`src/rtl/ram_port_arbiter_pkg.sv`:
```
// ram_port_arbiter_pkg: shared FSM encodings, owner codes and sizing helper for the RAM port arbiter
package ram_port_arbiter_pkg;
   typedef enum logic [1:0] {
      ST_IDLE   = 2'd0,
      ST_ACCESS = 2'd1,
      ST_RESP   = 2'd2
   } state_t;
   localparam logic OWN_CPU = 1'b0;
   localparam logic OWN_DBG = 1'b1;
   function automatic int cnt_width(input int max_val);
      return $clog2(max_val + 1);
   endfunction
endpackage

```
`src/rtl/ram_port_arbiter_sat_counter.sv`:
```
// ram_port_arbiter_sat_counter: saturating up-counter with clear priority, flags when it reaches MAX
module ram_port_arbiter_sat_counter #(
   parameter int W   = 4,
   parameter int MAX = 8
) (
   input  logic clk,
   input  logic reset,
   input  logic inc,
   input  logic clr,
   output logic sat
);
   logic [W-1:0] cnt;
   assign sat = cnt == W'(MAX);
   // clear wins over increment; count holds once saturated
   always_ff @(posedge clk) begin
      if (!reset || clr) cnt <= '0;
      else if (inc && !sat) cnt <= cnt + 1'b1;
   end
endmodule

```
`src/rtl/ram_port_arbiter.sv`:
```
// ram_port_arbiter: serialises CPU and debug-port accesses onto one RAM port with fixed read latency
module ram_port_arbiter
   import ram_port_arbiter_pkg::*;
#(
   parameter int AW       = 32,
   parameter int DW       = 32,
   parameter int RD_LAT   = 1,
   parameter int MAX_WAIT = 8
) (
   input  logic          clk,
   input  logic          reset,
   input  logic          cpu_req,
   input  logic          cpu_we,
   input  logic [AW-1:0] cpu_addr,
   input  logic [DW-1:0] cpu_wdata,
   output logic          cpu_done,
   output logic          cpu_stall,
   input  logic          dbg_req,
   input  logic          dbg_we,
   input  logic [AW-1:0] dbg_addr,
   input  logic [DW-1:0] dbg_wdata,
   output logic          dbg_done,
   output logic [DW-1:0] rdata,
   output logic [AW-1:0] ram_addr,
   output logic [DW-1:0] ram_wdata,
   output logic          ram_we,
   input  logic [DW-1:0] ram_rdata
);
   localparam int CW = cnt_width(MAX_WAIT);
   localparam logic [1:0] LAT_LAST = 2'(RD_LAT - 1);
   state_t     state;
   logic       owner;
   logic [1:0] lat_cnt;
   logic       wait_sat;
   logic       dbg_busy;
   logic       grant_cpu;
   logic       grant_dbg;
   // DBG beats CPU only once it has starved for MAX_WAIT cycles
   always_comb begin
      dbg_busy  = state != ST_IDLE && owner == OWN_DBG;
      grant_dbg = state == ST_IDLE && dbg_req && (!cpu_req || wait_sat);
      grant_cpu = state == ST_IDLE && cpu_req && !grant_dbg;
   end
   assign cpu_stall = cpu_req & ~cpu_done;
   ram_port_arbiter_sat_counter #(.W(CW), .MAX(MAX_WAIT)) u_wait_cnt (
      .clk   (clk),
      .reset (reset),
      .inc   (dbg_req & ~dbg_busy),
      .clr   (~dbg_req | grant_dbg),
      .sat   (wait_sat)
   );
   // grant latches the winner's request; a write strobes for its one ACCESS cycle, a read waits RD_LAT cycles
   always_ff @(posedge clk) begin
      if (!reset) begin
         state     <= ST_IDLE;
         owner     <= OWN_CPU;
         lat_cnt   <= '0;
         ram_addr  <= '0;
         ram_wdata <= '0;
         ram_we    <= 1'b0;
         rdata     <= '0;
         cpu_done  <= 1'b0;
         dbg_done  <= 1'b0;
      end else begin
         case (state)
            ST_IDLE: if (grant_cpu || grant_dbg) begin
               state     <= ST_ACCESS;
               owner     <= grant_dbg ? OWN_DBG : OWN_CPU;
               ram_we    <= grant_dbg ? dbg_we : cpu_we;
               ram_addr  <= grant_dbg ? dbg_addr : cpu_addr;
               ram_wdata <= grant_dbg ? dbg_wdata : cpu_wdata;
            end
            ST_ACCESS: if (ram_we || lat_cnt == LAT_LAST) begin
               state    <= ST_RESP;
               ram_we   <= 1'b0;
               lat_cnt  <= '0;
               rdata    <= ram_we ? rdata : ram_rdata;
               cpu_done <= owner == OWN_CPU;
               dbg_done <= owner == OWN_DBG;
            end else begin
               lat_cnt <= lat_cnt + 2'd1;
            end
            ST_RESP: begin
               state    <= ST_IDLE;
               cpu_done <= 1'b0;
               dbg_done <= 1'b0;
            end
            default: state <= ST_IDLE;
         endcase
      end
   end
endmodule

```
`config.mk`:
```
export PLATFORM = asap7
export DESIGN_NAME = ram_port_arbiter
export DESIGN_NICKNAME = d
export VERILOG_FILES = /design/src/rtl/ram_port_arbiter_pkg.sv /design/src/rtl/ram_port_arbiter_sat_counter.sv /design/src/rtl/ram_port_arbiter.sv
export SDC_FILE = /design/constraint.sdc
export NUM_CORES = 1
export LEC_CHECK = 0
export BUFFER_PORTS_ARGS = -buffer_cell BUFx2_ASAP7_75t_R
export CAP_MARGIN = 20
export CORE_UTILIZATION = 48
export CORNER = WC
export CTS_BUF_LIST = BUFx4_ASAP7_75t_R BUFx8_ASAP7_75t_R
export CTS_CLUSTER_DIAMETER = 30
export DETAILED_ROUTE_END_ITERATION = 12
export PLACE_DENSITY = 0.79
export SLEW_MARGIN = 0
export SYNTH_ARGS = -nofsm -noshare
export SYNTH_HDL_FRONTEND = slang
export SYNTH_SLANG_ARGS = --single-unit
```
`constraint.sdc`:
```
# times in ps, capacitances in fF
create_clock -name clk -period 720 [get_ports clk]
set_clock_uncertainty 20 [all_clocks]
set_input_delay 72 -clock clk [delete_from_list [all_inputs] [get_ports clk]]
set_output_delay 72 -clock clk [all_outputs]
set_load 10 [all_outputs]
```
==> Word level (Yosys, flattened, before mapping) <==
Index checks and enable logic that the tools add are counted.
{ "word_totals": {"in_bits": 166, "output_inout_bits": 100, "wordCells": 64, "reg_bits": 108} }
{ "classes": {"bitwise": 8, "add_sub_neg": 2, "eq_ne": 5, "reduce_logical": 24, "n_mux": 15} }
{ "ops": {"columns": ["operator", "n"], "rows": [
  ["two-way mux 32 bit", 2],
  ["logical AND 1 bit", 6],
  ["two-way mux 1 bit", 6],
  ["two-way mux 2 bit", 3],
  ["one-hot mux 1 bit (2 select lines)", 3],
  ["AND reduction 2 bit", 3],
  ["AND reduction 3 bit", 2],
  ["nonzero test 2 bit", 3],
  ["inverter 1 bit", 5],
  ["adder 4 x 1 -> 4 bit (second input constant)", 1],
  ["== test 4 bit (second input constant)", 1],
  ["logical NOT 1 bit", 4],
  ["logical NOT 2 bit", 2],
  ["logical OR 1 bit", 4],
  ["one-hot mux 2 bit (2 select lines)", 1],
  ["adder 2 x 1 -> 2 bit (second input constant)", 1],
  ["bitwise AND 1 bit", 2],
  ["== test 2 x 1 -> 1 bit (second input constant)", 1],
  ["== test 2 bit (second input constant)", 1],
  ["inequality test 2 x 1 -> 1 bit (second input constant)", 1],
  ["inequality test 2 bit (second input constant)", 1],
  ["OR 1 bit", 1]
]} }

==> Longest topological paths before layout <==
Gate-level depths: netlist of run 1.
{ "logic_depth": {"depth_word": 8, "depth_mapped": 8, "mapped_depth_nobuf": 4} }

==> Cells and area by module <==
A second synthesis of run 1 with hierarchy kept.
{ "hier_totals": {"hier_cells": 688, "hier_area_um2": 82.158} }
{ "by_module_without_submodules": {"columns": ["module", "area_per_inst_um2", "seq_area_each_um2", "cells_each", "n_inst"], "rows": [
  ["ram_port_arbiter", 78.849, 30.326, 662, 1],
  ["ram_port_arbiter_sat_counter", 3.310, 1.166, 26, 1]
]} }

==> Worst setup path after synthesis of run 1 <==
OpenSTA, ideal clock, no wires.
{ "synth_timing": {"kind": "register to register", "from": "register ram_we", "to": "register rdata[21]", "path_stages_with_launch": 8, "arrival_time_ps": 396.5, "period_less_slack_ps": 443.8, "setup_ps": 27.3, "n_path_buf": 3, "required_ps": 672.7, "slack_ps": 276.2, "path_cell_list": "DFFHQNx1 -> INVx1 -> OR4x1 -> BUFx3 -> BUFx6f -> NAND2x1 -> OA211x2 -> BUFx3"} }
{ "synth_via": {"elab_chain_cells": 2} }
{ "synth_rtl": {"columns": ["item", "line_no", "source"], "rows": [
  ["from (decl)", "ram_port_arbiter.sv:26", "output logic ram_we,"],
  ["from (signal assigned)", "ram_port_arbiter.sv:69", "ram_we <= grant_dbg ? dbg_we : cpu_we;"],
  ["logical OR 1 bit or inverter 1 bit (tied branches)", null, null],
  ["AND reduction 3 bit (no line) (*)", null, null],
  ["to (signal assigned)", "ram_port_arbiter.sv:77", "rdata <= ram_we ? rdata : ram_rdata;"],
  ["to (decl)", "ram_port_arbiter.sv:23", "output logic [DW-1:0] rdata,"]
]} }
Every way passes the cells marked *; elsewhere a longest branch is shown, timed or not.
A chain may end at the register's enable or synchronous reset.

==> Final worst setup path of run 1 <==
{ "layout_timing": {"from": "register state[0]", "to": "register ram_wdata[12]"} }
{ "layout_via": {"elab_chain_cells": 7} }
{ "layout_rtl": {"columns": ["item", "line_no", "source"], "rows": [
  ["from (decl)", "ram_port_arbiter.sv:31", "state_t state;"],
  ["from (signal assigned)", "ram_port_arbiter.sv:55", "state <= ST_IDLE;"],
  ["from (signal assigned)", "ram_port_arbiter.sv:67", "state <= ST_ACCESS;"],
  ["from (signal assigned)", "ram_port_arbiter.sv:74", "state <= ST_RESP;"],
  ["logical NOT 2 bit (*)", "ram_port_arbiter.sv:41, ram_port_arbiter.sv:42, ram_port_arbiter.sv:65", null],
  ["logical AND 1 bit (2 in a row)", "ram_port_arbiter.sv:41", "grant_dbg = state == ST_IDLE && dbg_req && (!cpu_req || wait_sat);"],
  ["logical NOT 1 bit", "ram_port_arbiter.sv:42", "grant_cpu = state == ST_IDLE && cpu_req && !grant_dbg;"],
  ["logical AND 1 bit", "ram_port_arbiter.sv:42", null],
  ["logical OR 1 bit", "ram_port_arbiter.sv:66", "ST_IDLE: if (grant_cpu || grant_dbg) begin"],
  ["AND reduction 2 bit (no line)", null, null],
  ["to (signal assigned)", "ram_port_arbiter.sv:71", "ram_wdata <= grant_dbg ? dbg_wdata : cpu_wdata;"],
  ["to (decl)", "ram_port_arbiter.sv:25", "output logic [DW-1:0] ram_wdata,"]
]} }
Marked as above.

==> out/results.ini, run 1 <==
[run_status]
outcome = complete, no violations

[critical_path]
r2r_start = state[0]
cp.arrival_ps = 567
cp-start-kind = register
crit_required_ps = 775
crit_chain = AND2x4, OA21x2, BUFx6f, OA21x2, OA211x2
slowest_delay_ps = 123
r2r_cells = 5
cpMaxStageDelayCell = DFFHQNx1
critPathMaxFanout = 35
crit_top_cell = OA21x2
regToRegEndpoint = ram_wdata[12]
cp-end-kind = register
path_class = reg -> reg
crit_path_start = state[0]
ff2ff_setup_slack_ps = 208
endpoint = ram_wdata[12]

[timing]
finalSetupViolations = 0
relSlewSlack_pct = 19.86
setup_tns_ps = 0
period_minus_slack_ps = 511.6
rsz0062_at_grt = no
finalCritPeriodShare_pct = 71.06
tightest_slew_ps = 256.5
fmax_mhz = 1955
slew_violations = 0
hold_viol_final = 0

[drt]
drt_iter0_markers = 210
wl_mm = 1.923
drc = 0
drtPass1Iterations = 3
routedWlPerCell_um = 1.917
ant_nets = 0
dr_total_vias = 6537
via_per_inst = 6.517

[logic_synthesis]
async_flop_share_pct = 0
synth_nets = 833
ys_warn_count = 1
synth_cells = 667
yosysUniqueCellTypes = 23
yosys.area.top_type = DFFHQNx1
seq_area_frac_synth_pct = 37.91
synth.avg_cell_area_sq_um = 0.1246
synth_top_area_share_pct = 37.91
synth_area_leaders = DFFHQNx1, OA211x2, OA21x2
synth_area_sq_um = 83.08
synth_seq_cells = 108
synth_flop_cell = DFFHQNx1

[clocking]
numCtsBuffers = 9
cts_resized = 0
cts.sinks = 108
postCtsSetupBuffers = 0
root_buffer = BUFx4
clk_pin_slew_ps = 50
clk_latency_ps = 97
cts-root-to-sink-buffers = 2
h-tree-depth = 3
cts_tree = built

[finish]
fillers = 850
n_antenna_cell = 0
fin_nets = 1068
syn_to_final_growth_pct = 19.52
final_common_cell = BUFx2
final_area_sq_um = 99.29
final_cell_mix = BUFx2, INVx1, DFFHQNx1, OA211x2, OA21x2
drive_gt1_share_pct = 62.40

[power]
clock_power_share_pct = 17.9
irDropWorstVdd_mv = 1.258
p_per_area_nw_per_um2 = 4196
p_leak_nw = 1222
switching_share_pct = 38.40
seqPwrFrac_pct = 41.2
pwr-share-comb_pct = 40.8
p_sw_mw = 0.1600
p_int_mw = 0.2554

[floorplan]
die_area_sq_um = 229.7
die_h_um = 15.16
core_sq_um = 170.1
rows = 48
ios = 266
start_util_pct = 48.85
fp.dieW_um = 15.16

[global_routing]
track_usage_pct = 10.04
gr-total-overflow = 0
grt_max_degree = 72
first_global_vias = 6391
grt_pass1_wl_mm = 2.962

[placement]
gp_congestion = 0.5624
dpl_cell_area_sq_um = 90.47
place_hpwl_mm = 1.311
io_buffers = 265

[run]
drv_cap = 0

[hold_path]
hp-class = in -> reg

==> registers in the layout, summed over array words and instances (netlist names) <==
| signal | flops |
|---|---|
| lat_cnt | 2 |
| ram_wdata | 32 |
| ram_addr | 32 |
| dbg_done | 1 |
| owner | 1 |
| ram_we | 1 |
| u_wait_cnt.cnt | 4 |
| cpu_done | 1 |
| state | 2 |
| rdata | 32 |
==> routing by layer <==
metal	share of wire (%)	up-vias	wire length [um]	global-route usage, %
M6	0	0	0	0
M4	11	182	214	3.554
M7	0	-	0	0
M5	10	0	192	6.122
M3	45	489	866	19.30
M2	34	3279	650	20.50
M1	-	2587	-	-
==> worst min path at each step <==
stage	startpoint	endpoint	cells past startpoint
after detailed placement	dbg_done	dbg_done	2
after floorplan	dbg_done	dbg_done	2
after global routing	dbg_addr[18]	ram_addr[18]	3
after global placement	dbg_done	dbg_done	2
after CTS	ram_rdata[28]	rdata[28]	3
final	dbg_addr[19]	ram_addr[19]	3
==> logic make-up (layout without fill, tap and decap cells) <==
group / after synthesis / after routing / synth area share [%]
buffers and inverters: 255 / 495 / 24.41
XOR/XNOR: 3 / 3 / 0.5792
flip-flops: 108 / 108 / 37.91
AO/OA/AOI/OAI: 176 / 176 / 23.59
AND/OR/NAND/NOR: 125 / 125 / 13.51
==> worst max-delay path: cells and delay by family, from the launching register on <==
family,cells,cell delay (ps)
buf+inv,1,84
compound gates,3,203
flops,1,123
simple gates,1,50
==> power by group through the flow <==
| stage | logic, mW | registers [mW] | clock network (mW) |
|---|---|---|---|
| CTS | 0.170 | 0.172 | 0.0760 |
| floorplan | 0.161 | 0.177 | 0 |
| detailed placement | 0.162 | 0.178 | 0 |
| global route | 0.176 | 0.173 | 0.0796 |
| finish | 0.170 | 0.172 | 0.0748 |
| global placement | 0.162 | 0.177 | 0 |
==> through the flow <==
| step | hold slack [ps] | power [mW] | worst slack, ps | utilization (%) | instances |
|---|---|---|---|---|---|
| floorplan | 86.75 | 0.3379 | 276.2 | - | 667 |
| global placement | 92.79 | 0.3395 | 224.3 | 53.20 | 889 |
| detailed placement | 92.35 | 0.3398 | 221.9 | 53.20 | 889 |
| CTS | 16.52 | 0.4179 | 211.4 | 58.38 | 1003 |
| global route | 12.06 | 0.4282 | 192.6 | 58.38 | 1003 |
| finish | 21.58 | 0.4166 | 208.4 | 58.38 | 1003 |
==> synthesized netlist by cell type (5+ instances only) <==
master,number
AND2x2,5
AND4x1,6
BUFx12f,5
BUFx2,44
BUFx3,54
BUFx6f,43
DFFHQNx1,108
INVx1,109
NAND2x1,35
OA211x2,98
OA21x2,70
OR3x1,66
==> repair_timing <==
item	CTS	global route
hold buffers	98	0
hold endpoints to repair	101	0
setup endpoints to repair	0	0
==> layout make-up <==
type	count	area, sq um	area share [%]
timing repair buffer	370	27.24	27.43
multi-input combinational	304	31.32	31.54
clock buffer	10	1.094	1.101
tap	96	2.799	2.819
clock inverter	6	0.5832	0.5874
sequential	108	31.49	31.72
inverter	109	4.768	4.802
Note: power is estimated with default switching activity, not from simulation.
==> run 2: changes to the inputs <==
==> constraint.sdc (replaced) <==
# times in ps, capacitances in fF
create_clock -name clk -period 500 [get_ports clk]
set_clock_uncertainty 20 [all_clocks]
set_input_delay 50 -clock clk [delete_from_list [all_inputs] [get_ports clk]]
set_output_delay 50 -clock clk [all_outputs]
set_load 10 [all_outputs]
==> out/results.ini, run 2 (same netlist as run 1, synthesis figures left out) <==
[timing]
tightest_slew_ps = 177.1  ; -79.34 ps
setup_tns_ps = 0  ; unchanged
slew_violations = 0  ; unchanged
period_minus_slack_ps = 451.6  ; -60.04 ps
finalSetupViolations = 0  ; unchanged
relSlewSlack_pct = 44.65  ; +25 points
hold_viol_final = 0  ; unchanged
finalCritPeriodShare_pct = 90.32  ; +19 points
rsz0062_at_grt = no
fmax_mhz = 2214  ; +13%

[power]
p_per_area_nw_per_um2 = 5635  ; +34%
p_leak_nw = 1402  ; +15%
p_total_mw = 0.6271  ; +51%
irDropWorstVdd_mv = 1.927  ; +53%

[floorplan]
die_area_sq_um = 229.7  ; unchanged
fp.dieW_um = 15.16  ; unchanged
die_h_um = 15.16  ; unchanged
ios = 266  ; unchanged
core_sq_um = 170.1  ; unchanged
rows = 48  ; unchanged
start_util_pct = 48.85  ; unchanged

[finish]
final_common_cell = BUFx2
fin_nets = 1228  ; +15%
n_antenna_cell = 0  ; unchanged
fillers = 793  ; -6.7%
syn_to_final_growth_pct = 33.96
top_regs = ram_addr x32, ram_wdata x32, rdata x32
final_cell_mix = BUFx2, INVx1, DFFHQNx1, OA211x2, OA21x2
utilization_pct = 65.44  ; +7.1 points
drive_gt1_share_pct = 68.04  ; +5.6 points
final_area_sq_um = 111.3  ; +12%

[drt]
drc = 0  ; unchanged
drt_iter0_markers = 170  ; -19%
wl_mm = 2.193  ; +14%
drtPass1Iterations = 4  ; +1
routedWlPerCell_um = 1.886  ; -1.6%
ant_nets = 0  ; unchanged
via_per_inst = 6.354  ; -2.5%
dr_total_vias = 7390  ; +13%

[run]
drv_cap = 0  ; unchanged

[critical_path]
crit_required_ps = 560  ; -215 ps
cpMaxStageDelayCell = DFFHQNx1
cp.arrival_ps = 512  ; -55 ps
cp_top_family = compound AO/OA/AOI/OAI gates
crit_chain = AND2x4, NAND2x1, AO21x2, BUFx2, OA211x2, BUFx2
cp-end-kind = register
critPathMaxFanout = 20  ; -43%
crit_top_cell = BUFx2
crit_buf_inv = 2  ; +1
slowest_delay_ps = 116  ; -7 ps
cp-start-kind = register
path_class = reg -> reg

[placement]
dpl_cell_area_sq_um = 91.20  ; +0.81%
place_hpwl_mm = 1.342  ; +2.3%
io_buffers = 265  ; unchanged
gp_congestion = 0.5598  ; -0.46%

[run_status]
outcome = complete, no violations

[global_routing]
grt_max_degree = 65  ; -9.7%
track_usage_pct = 10.82  ; +0.78 points
gr-total-overflow = 0  ; unchanged
grt_pass1_wl_mm = 3.192  ; +7.8%
first_global_vias = 6813  ; +6.6%

[clocking]
clk_pin_slew_ps = 45  ; -4 ps
cts.sinks = 108  ; unchanged
h-tree-depth = 3  ; unchanged
clk_latency_ps = 96  ; about the same
cts-root-to-sink-buffers = 2  ; unchanged
numCtsBuffers = 9  ; unchanged
root_buffer = BUFx4
postCtsSetupBuffers = 0  ; unchanged
cts_tree = built

[hold_path]
hp-class = in -> reg

==> run 2: cell count changes in the layout (fill, tap and decap cells not counted), moves of 2 or more <==
cell	previous run	this run
BUFx2	364	520
BUFx6f	2	7
BUFx4	9	11
INVx6	2	0
BUFx5	2	0
==> run 2: per-stage QoR <==
| stage | cells | setup slack [ps] | hold WS, ps |
|---|---|---|---|
| after floorplan | 667 | 56.23 | 76.80 |
| final | 1163 | 48.41 | 6.283 |
| after detailed placement | 895 | 81.23 | 86.02 |
| after CTS | 1094 | 54.17 | -26.24 |
| after global routing | 1163 | 35.08 | 0.1685 |
| after global placement | 895 | 88.19 | 85.02 |
==> run 2: area by class of cell <==
type                       count  area [sq um]  share of cell area, %
clock buffer                  13         1.473                  1.323
multi-input combinational    304         31.32                  28.14
tap                           96         2.799                  2.515
timing repair buffer         530         39.19                  35.22
inverter                     109         4.768                  4.284
clock inverter                 3        0.2479                 0.2227
sequential                   108         31.49                  28.30
==> run 2: tightest hold or removal path, delay by kind of cell <==
kind	cells	cell delay [ps]
buffers and inverters	1	20
AND/OR/NAND/NOR	1	19
AO/OA/AOI/OAI	1	33
==> run 2: worst paths after layout <==
path,from,end,slack [ps],cells past startpoint
setup / recovery,state[1],ram_addr[21],48,6
hold / removal,cpu_wdata[23],ram_wdata[23],6,3
setup reg to reg,state[1],ram_addr[21],48,6
hold reg to reg,dbg_done,dbg_done,92,2
==> run 2: what timing repair did <==
item,CTS,global route
hold buffers,183,69
resized for setup,0,0
setup endpoints to repair,0,0
hold endpoints to repair,101,41
==> run 2: where the power goes <==
group | leakage [nW] | switching (mW) | internal [mW]
registers | 301 | 0.0108 | 0.236
logic | 1070 | 0.157 | 0.112
clock network | 28.6 | 0.0656 | 0.0439
==> run 2: routing by layer <==
layer / global-route usage, % / vias up / routed length, um
M3: 21.65 / 573 / 1063
M4: 3.778 / 192 / 231
M2: 21.49 / 3718 / 713
M1: - / 2907 / -
M5: 6.158 / 0 / 185
M7: 0 / - / 0
M6: 0 / 0 / 0
==> run 3: changes to the inputs <==
--- a/config.mk
+++ b/config.mk
@@ -12,7 +12,7 @@
 export CTS_BUF_LIST = BUFx4_ASAP7_75t_R BUFx8_ASAP7_75t_R
 export CTS_CLUSTER_DIAMETER = 30
 export DETAILED_ROUTE_END_ITERATION = 12
-export PLACE_DENSITY = 0.79
+export PLACE_DENSITY = 0.77
 export SLEW_MARGIN = 0
 export SYNTH_ARGS = -nofsm -noshare
 export SYNTH_HDL_FRONTEND = slang
==> out/results.ini, run 3 (same netlist as run 1, synthesis figures left out) <==
[run_status]
outcome = complete, no violations

[power]
p_total_mw = 0.6255  ; -0.27%
p_per_area_nw_per_um2 = 5580  ; -0.98%
seqPwrFrac_pct = 39.5  ; about the same
p_leak_nw = 1413  ; +0.80%
p_sw_mw = 0.2393  ; +2.5%
clock_power_share_pct = 16.8  ; -0.7 points
switching_share_pct = 38.26  ; +1.0 points
pwr-share-comb_pct = 43.7  ; +0.6 points
irDropWorstVdd_mv = 1.782  ; -7.5%
p_int_mw = 0.3847  ; -1.9%

[floorplan]
core_sq_um = 170.1  ; unchanged
die_h_um = 15.16  ; unchanged
fp.dieW_um = 15.16  ; unchanged
ios = 266  ; unchanged
start_util_pct = 48.85  ; unchanged
die_area_sq_um = 229.7  ; unchanged
rows = 48  ; unchanged

[critical_path]
cp-start-kind = register
cpMaxStageDelayCell = DFFHQNx1
crit_required_ps = 560  ; about the same
crit_chain = AND2x4, OA21x2, BUFx2, OA21x2, OA211x2, BUFx2
critPathMaxFanout = 13  ; -35%
cp_top_family = compound AO/OA/AOI/OAI gates
slowest_delay_ps = 119  ; +3 ps
cp.arrival_ps = 514  ; +3 ps
path_class = reg -> reg
cp-end-kind = register
crit_buf_inv = 2  ; unchanged

[finish]
final_cell_mix = BUFx2, INVx1, DFFHQNx1, OA211x2, OA21x2
syn_to_final_growth_pct = 34.92
drive_gt1_share_pct = 68.25  ; +0.21 points
final_area_sq_um = 112.1  ; +0.72%
final_common_cell = BUFx2
fillers = 812  ; +2.4%
fin_nets = 1235  ; +0.57%
n_antenna_cell = 0  ; unchanged
top_regs = ram_addr x32, ram_wdata x32, rdata x32

[timing]
rsz0062_at_grt = no
finalCritPeriodShare_pct = 90.74  ; +0.43 points
setup_tns_ps = 0  ; unchanged
relSlewSlack_pct = 47.41  ; +2.8 points
finalSetupViolations = 0  ; unchanged
fmax_mhz = 2204  ; -0.47%
tightest_slew_ps = 168.3  ; -8.836 ps
hold_viol_final = 0  ; unchanged
setup_ws_ps = 46.28  ; -2.131 ps
period_minus_slack_ps = 453.7  ; +2.131 ps
slew_violations = 0  ; unchanged

[drt]
drt_iter0_markers = 182  ; +7.1%
wl_mm = 2.184  ; -0.41%
via_per_inst = 6.322  ; -0.50%
drtPass1Iterations = 4  ; unchanged
ant_nets = 0  ; unchanged
drc = 0  ; unchanged
dr_total_vias = 7397  ; +0.095%
routedWlPerCell_um = 1.867  ; -1.0%

[clocking]
clk_latency_ps = 98  ; +2 ps
root_buffer = BUFx4
clk_pin_slew_ps = 48  ; +3 ps
cts_resized = 0  ; unchanged
h-tree-depth = 3  ; unchanged
cts_tree = built
cts-root-to-sink-buffers = 2  ; unchanged
cts.sinks = 108  ; unchanged
numCtsBuffers = 9  ; unchanged

[placement]
gp_congestion = 0.5696  ; +1.8%
io_buffers = 265  ; unchanged
pre_cts_ws_ps = 79.56  ; -1.668 ps
place_hpwl_mm = 1.345  ; +0.19%
dpl_cell_area_sq_um = 91.29  ; about the same

[global_routing]
track_usage_pct = 10.84  ; +0.023 points
gr-total-overflow = 0  ; unchanged
grt_pass1_wl_mm = 3.205  ; +0.41%
first_global_vias = 6910  ; +1.4%
grt_max_degree = 65  ; unchanged

[hold_path]
hp-class = in -> reg

[run]
drv_cap = 0  ; unchanged

## run 3: through the flow
| step | instances | hold slack (ps) | util (%) |
|---|---|---|---|
| after floorplan | 667 | 76.80 | - |
| after detailed placement | 896 | 85.98 | 53.68 |
| after global placement | 896 | 85.80 | 53.68 |
| after CTS | 1097 | -28.34 | 62.78 |
| after global routing | 1170 | 0.9725 | 65.91 |
| final | 1170 | 6.443 | 65.91 |
## run 3: layout make-up
cell class                 count  area (sq um)  share of cell area [%]
clock inverter                 6        0.9769                  0.8715
timing repair buffer         537         39.72                   35.43
multi-input combinational    304         31.32                   27.94
clock buffer                  10         1.021                  0.9105
inverter                     109         4.768                   4.253
sequential                   108         31.49                   28.10
tap                           96         2.799                   2.497
## run 3: worst paths after layout
kind                     start           end  slack [ps]  cells after the start
hold / removal    cpu_addr[27]  ram_addr[27]           6                      3
setup / recovery      state[1]  ram_addr[22]          46                      6
hold reg to reg       dbg_done      dbg_done          92                      2
setup reg to reg      state[1]  ram_addr[22]          46                      6
## run 3: worst reg2reg max path, delay by kind of cell (launching register included)
family	cells	stage delay [ps]
and+or+nand+nor	1	46
AOI/OAI and AO/OA	3	152
buffers and inverters	2	99
DFF	1	119
## run 3: power by group through the flow
stage               clock network, mW  registers [mW]  logic [mW]
finish                          0.105           0.247       0.273
global route                    0.111           0.248       0.282
CTS                             0.107           0.247       0.260
detailed placement                  0           0.255       0.235
global placement                    0           0.255       0.235
floorplan                           0           0.254       0.232
## run 3: routing by layer
layer / part of all wire, % / GRT usage (%) / up-vias / routed length, um
M1: - / - / 2921 / -
M2: 32 / 21.45 / 3722 / 701
M3: 48 / 21.81 / 569 / 1050
M4: 12 / 3.950 / 185 / 254
M5: 8.2 / 5.961 / 0 / 178
M6: 0 / 0 / 0 / 0
M7: 0 / 0 / - / 0
## run 3: timing repair
action / 4_1_cts / 5_1_grt
setup buffers: 0 / 0
hold endpoints to repair: 101 / 31
hold buffers: 185 / 73
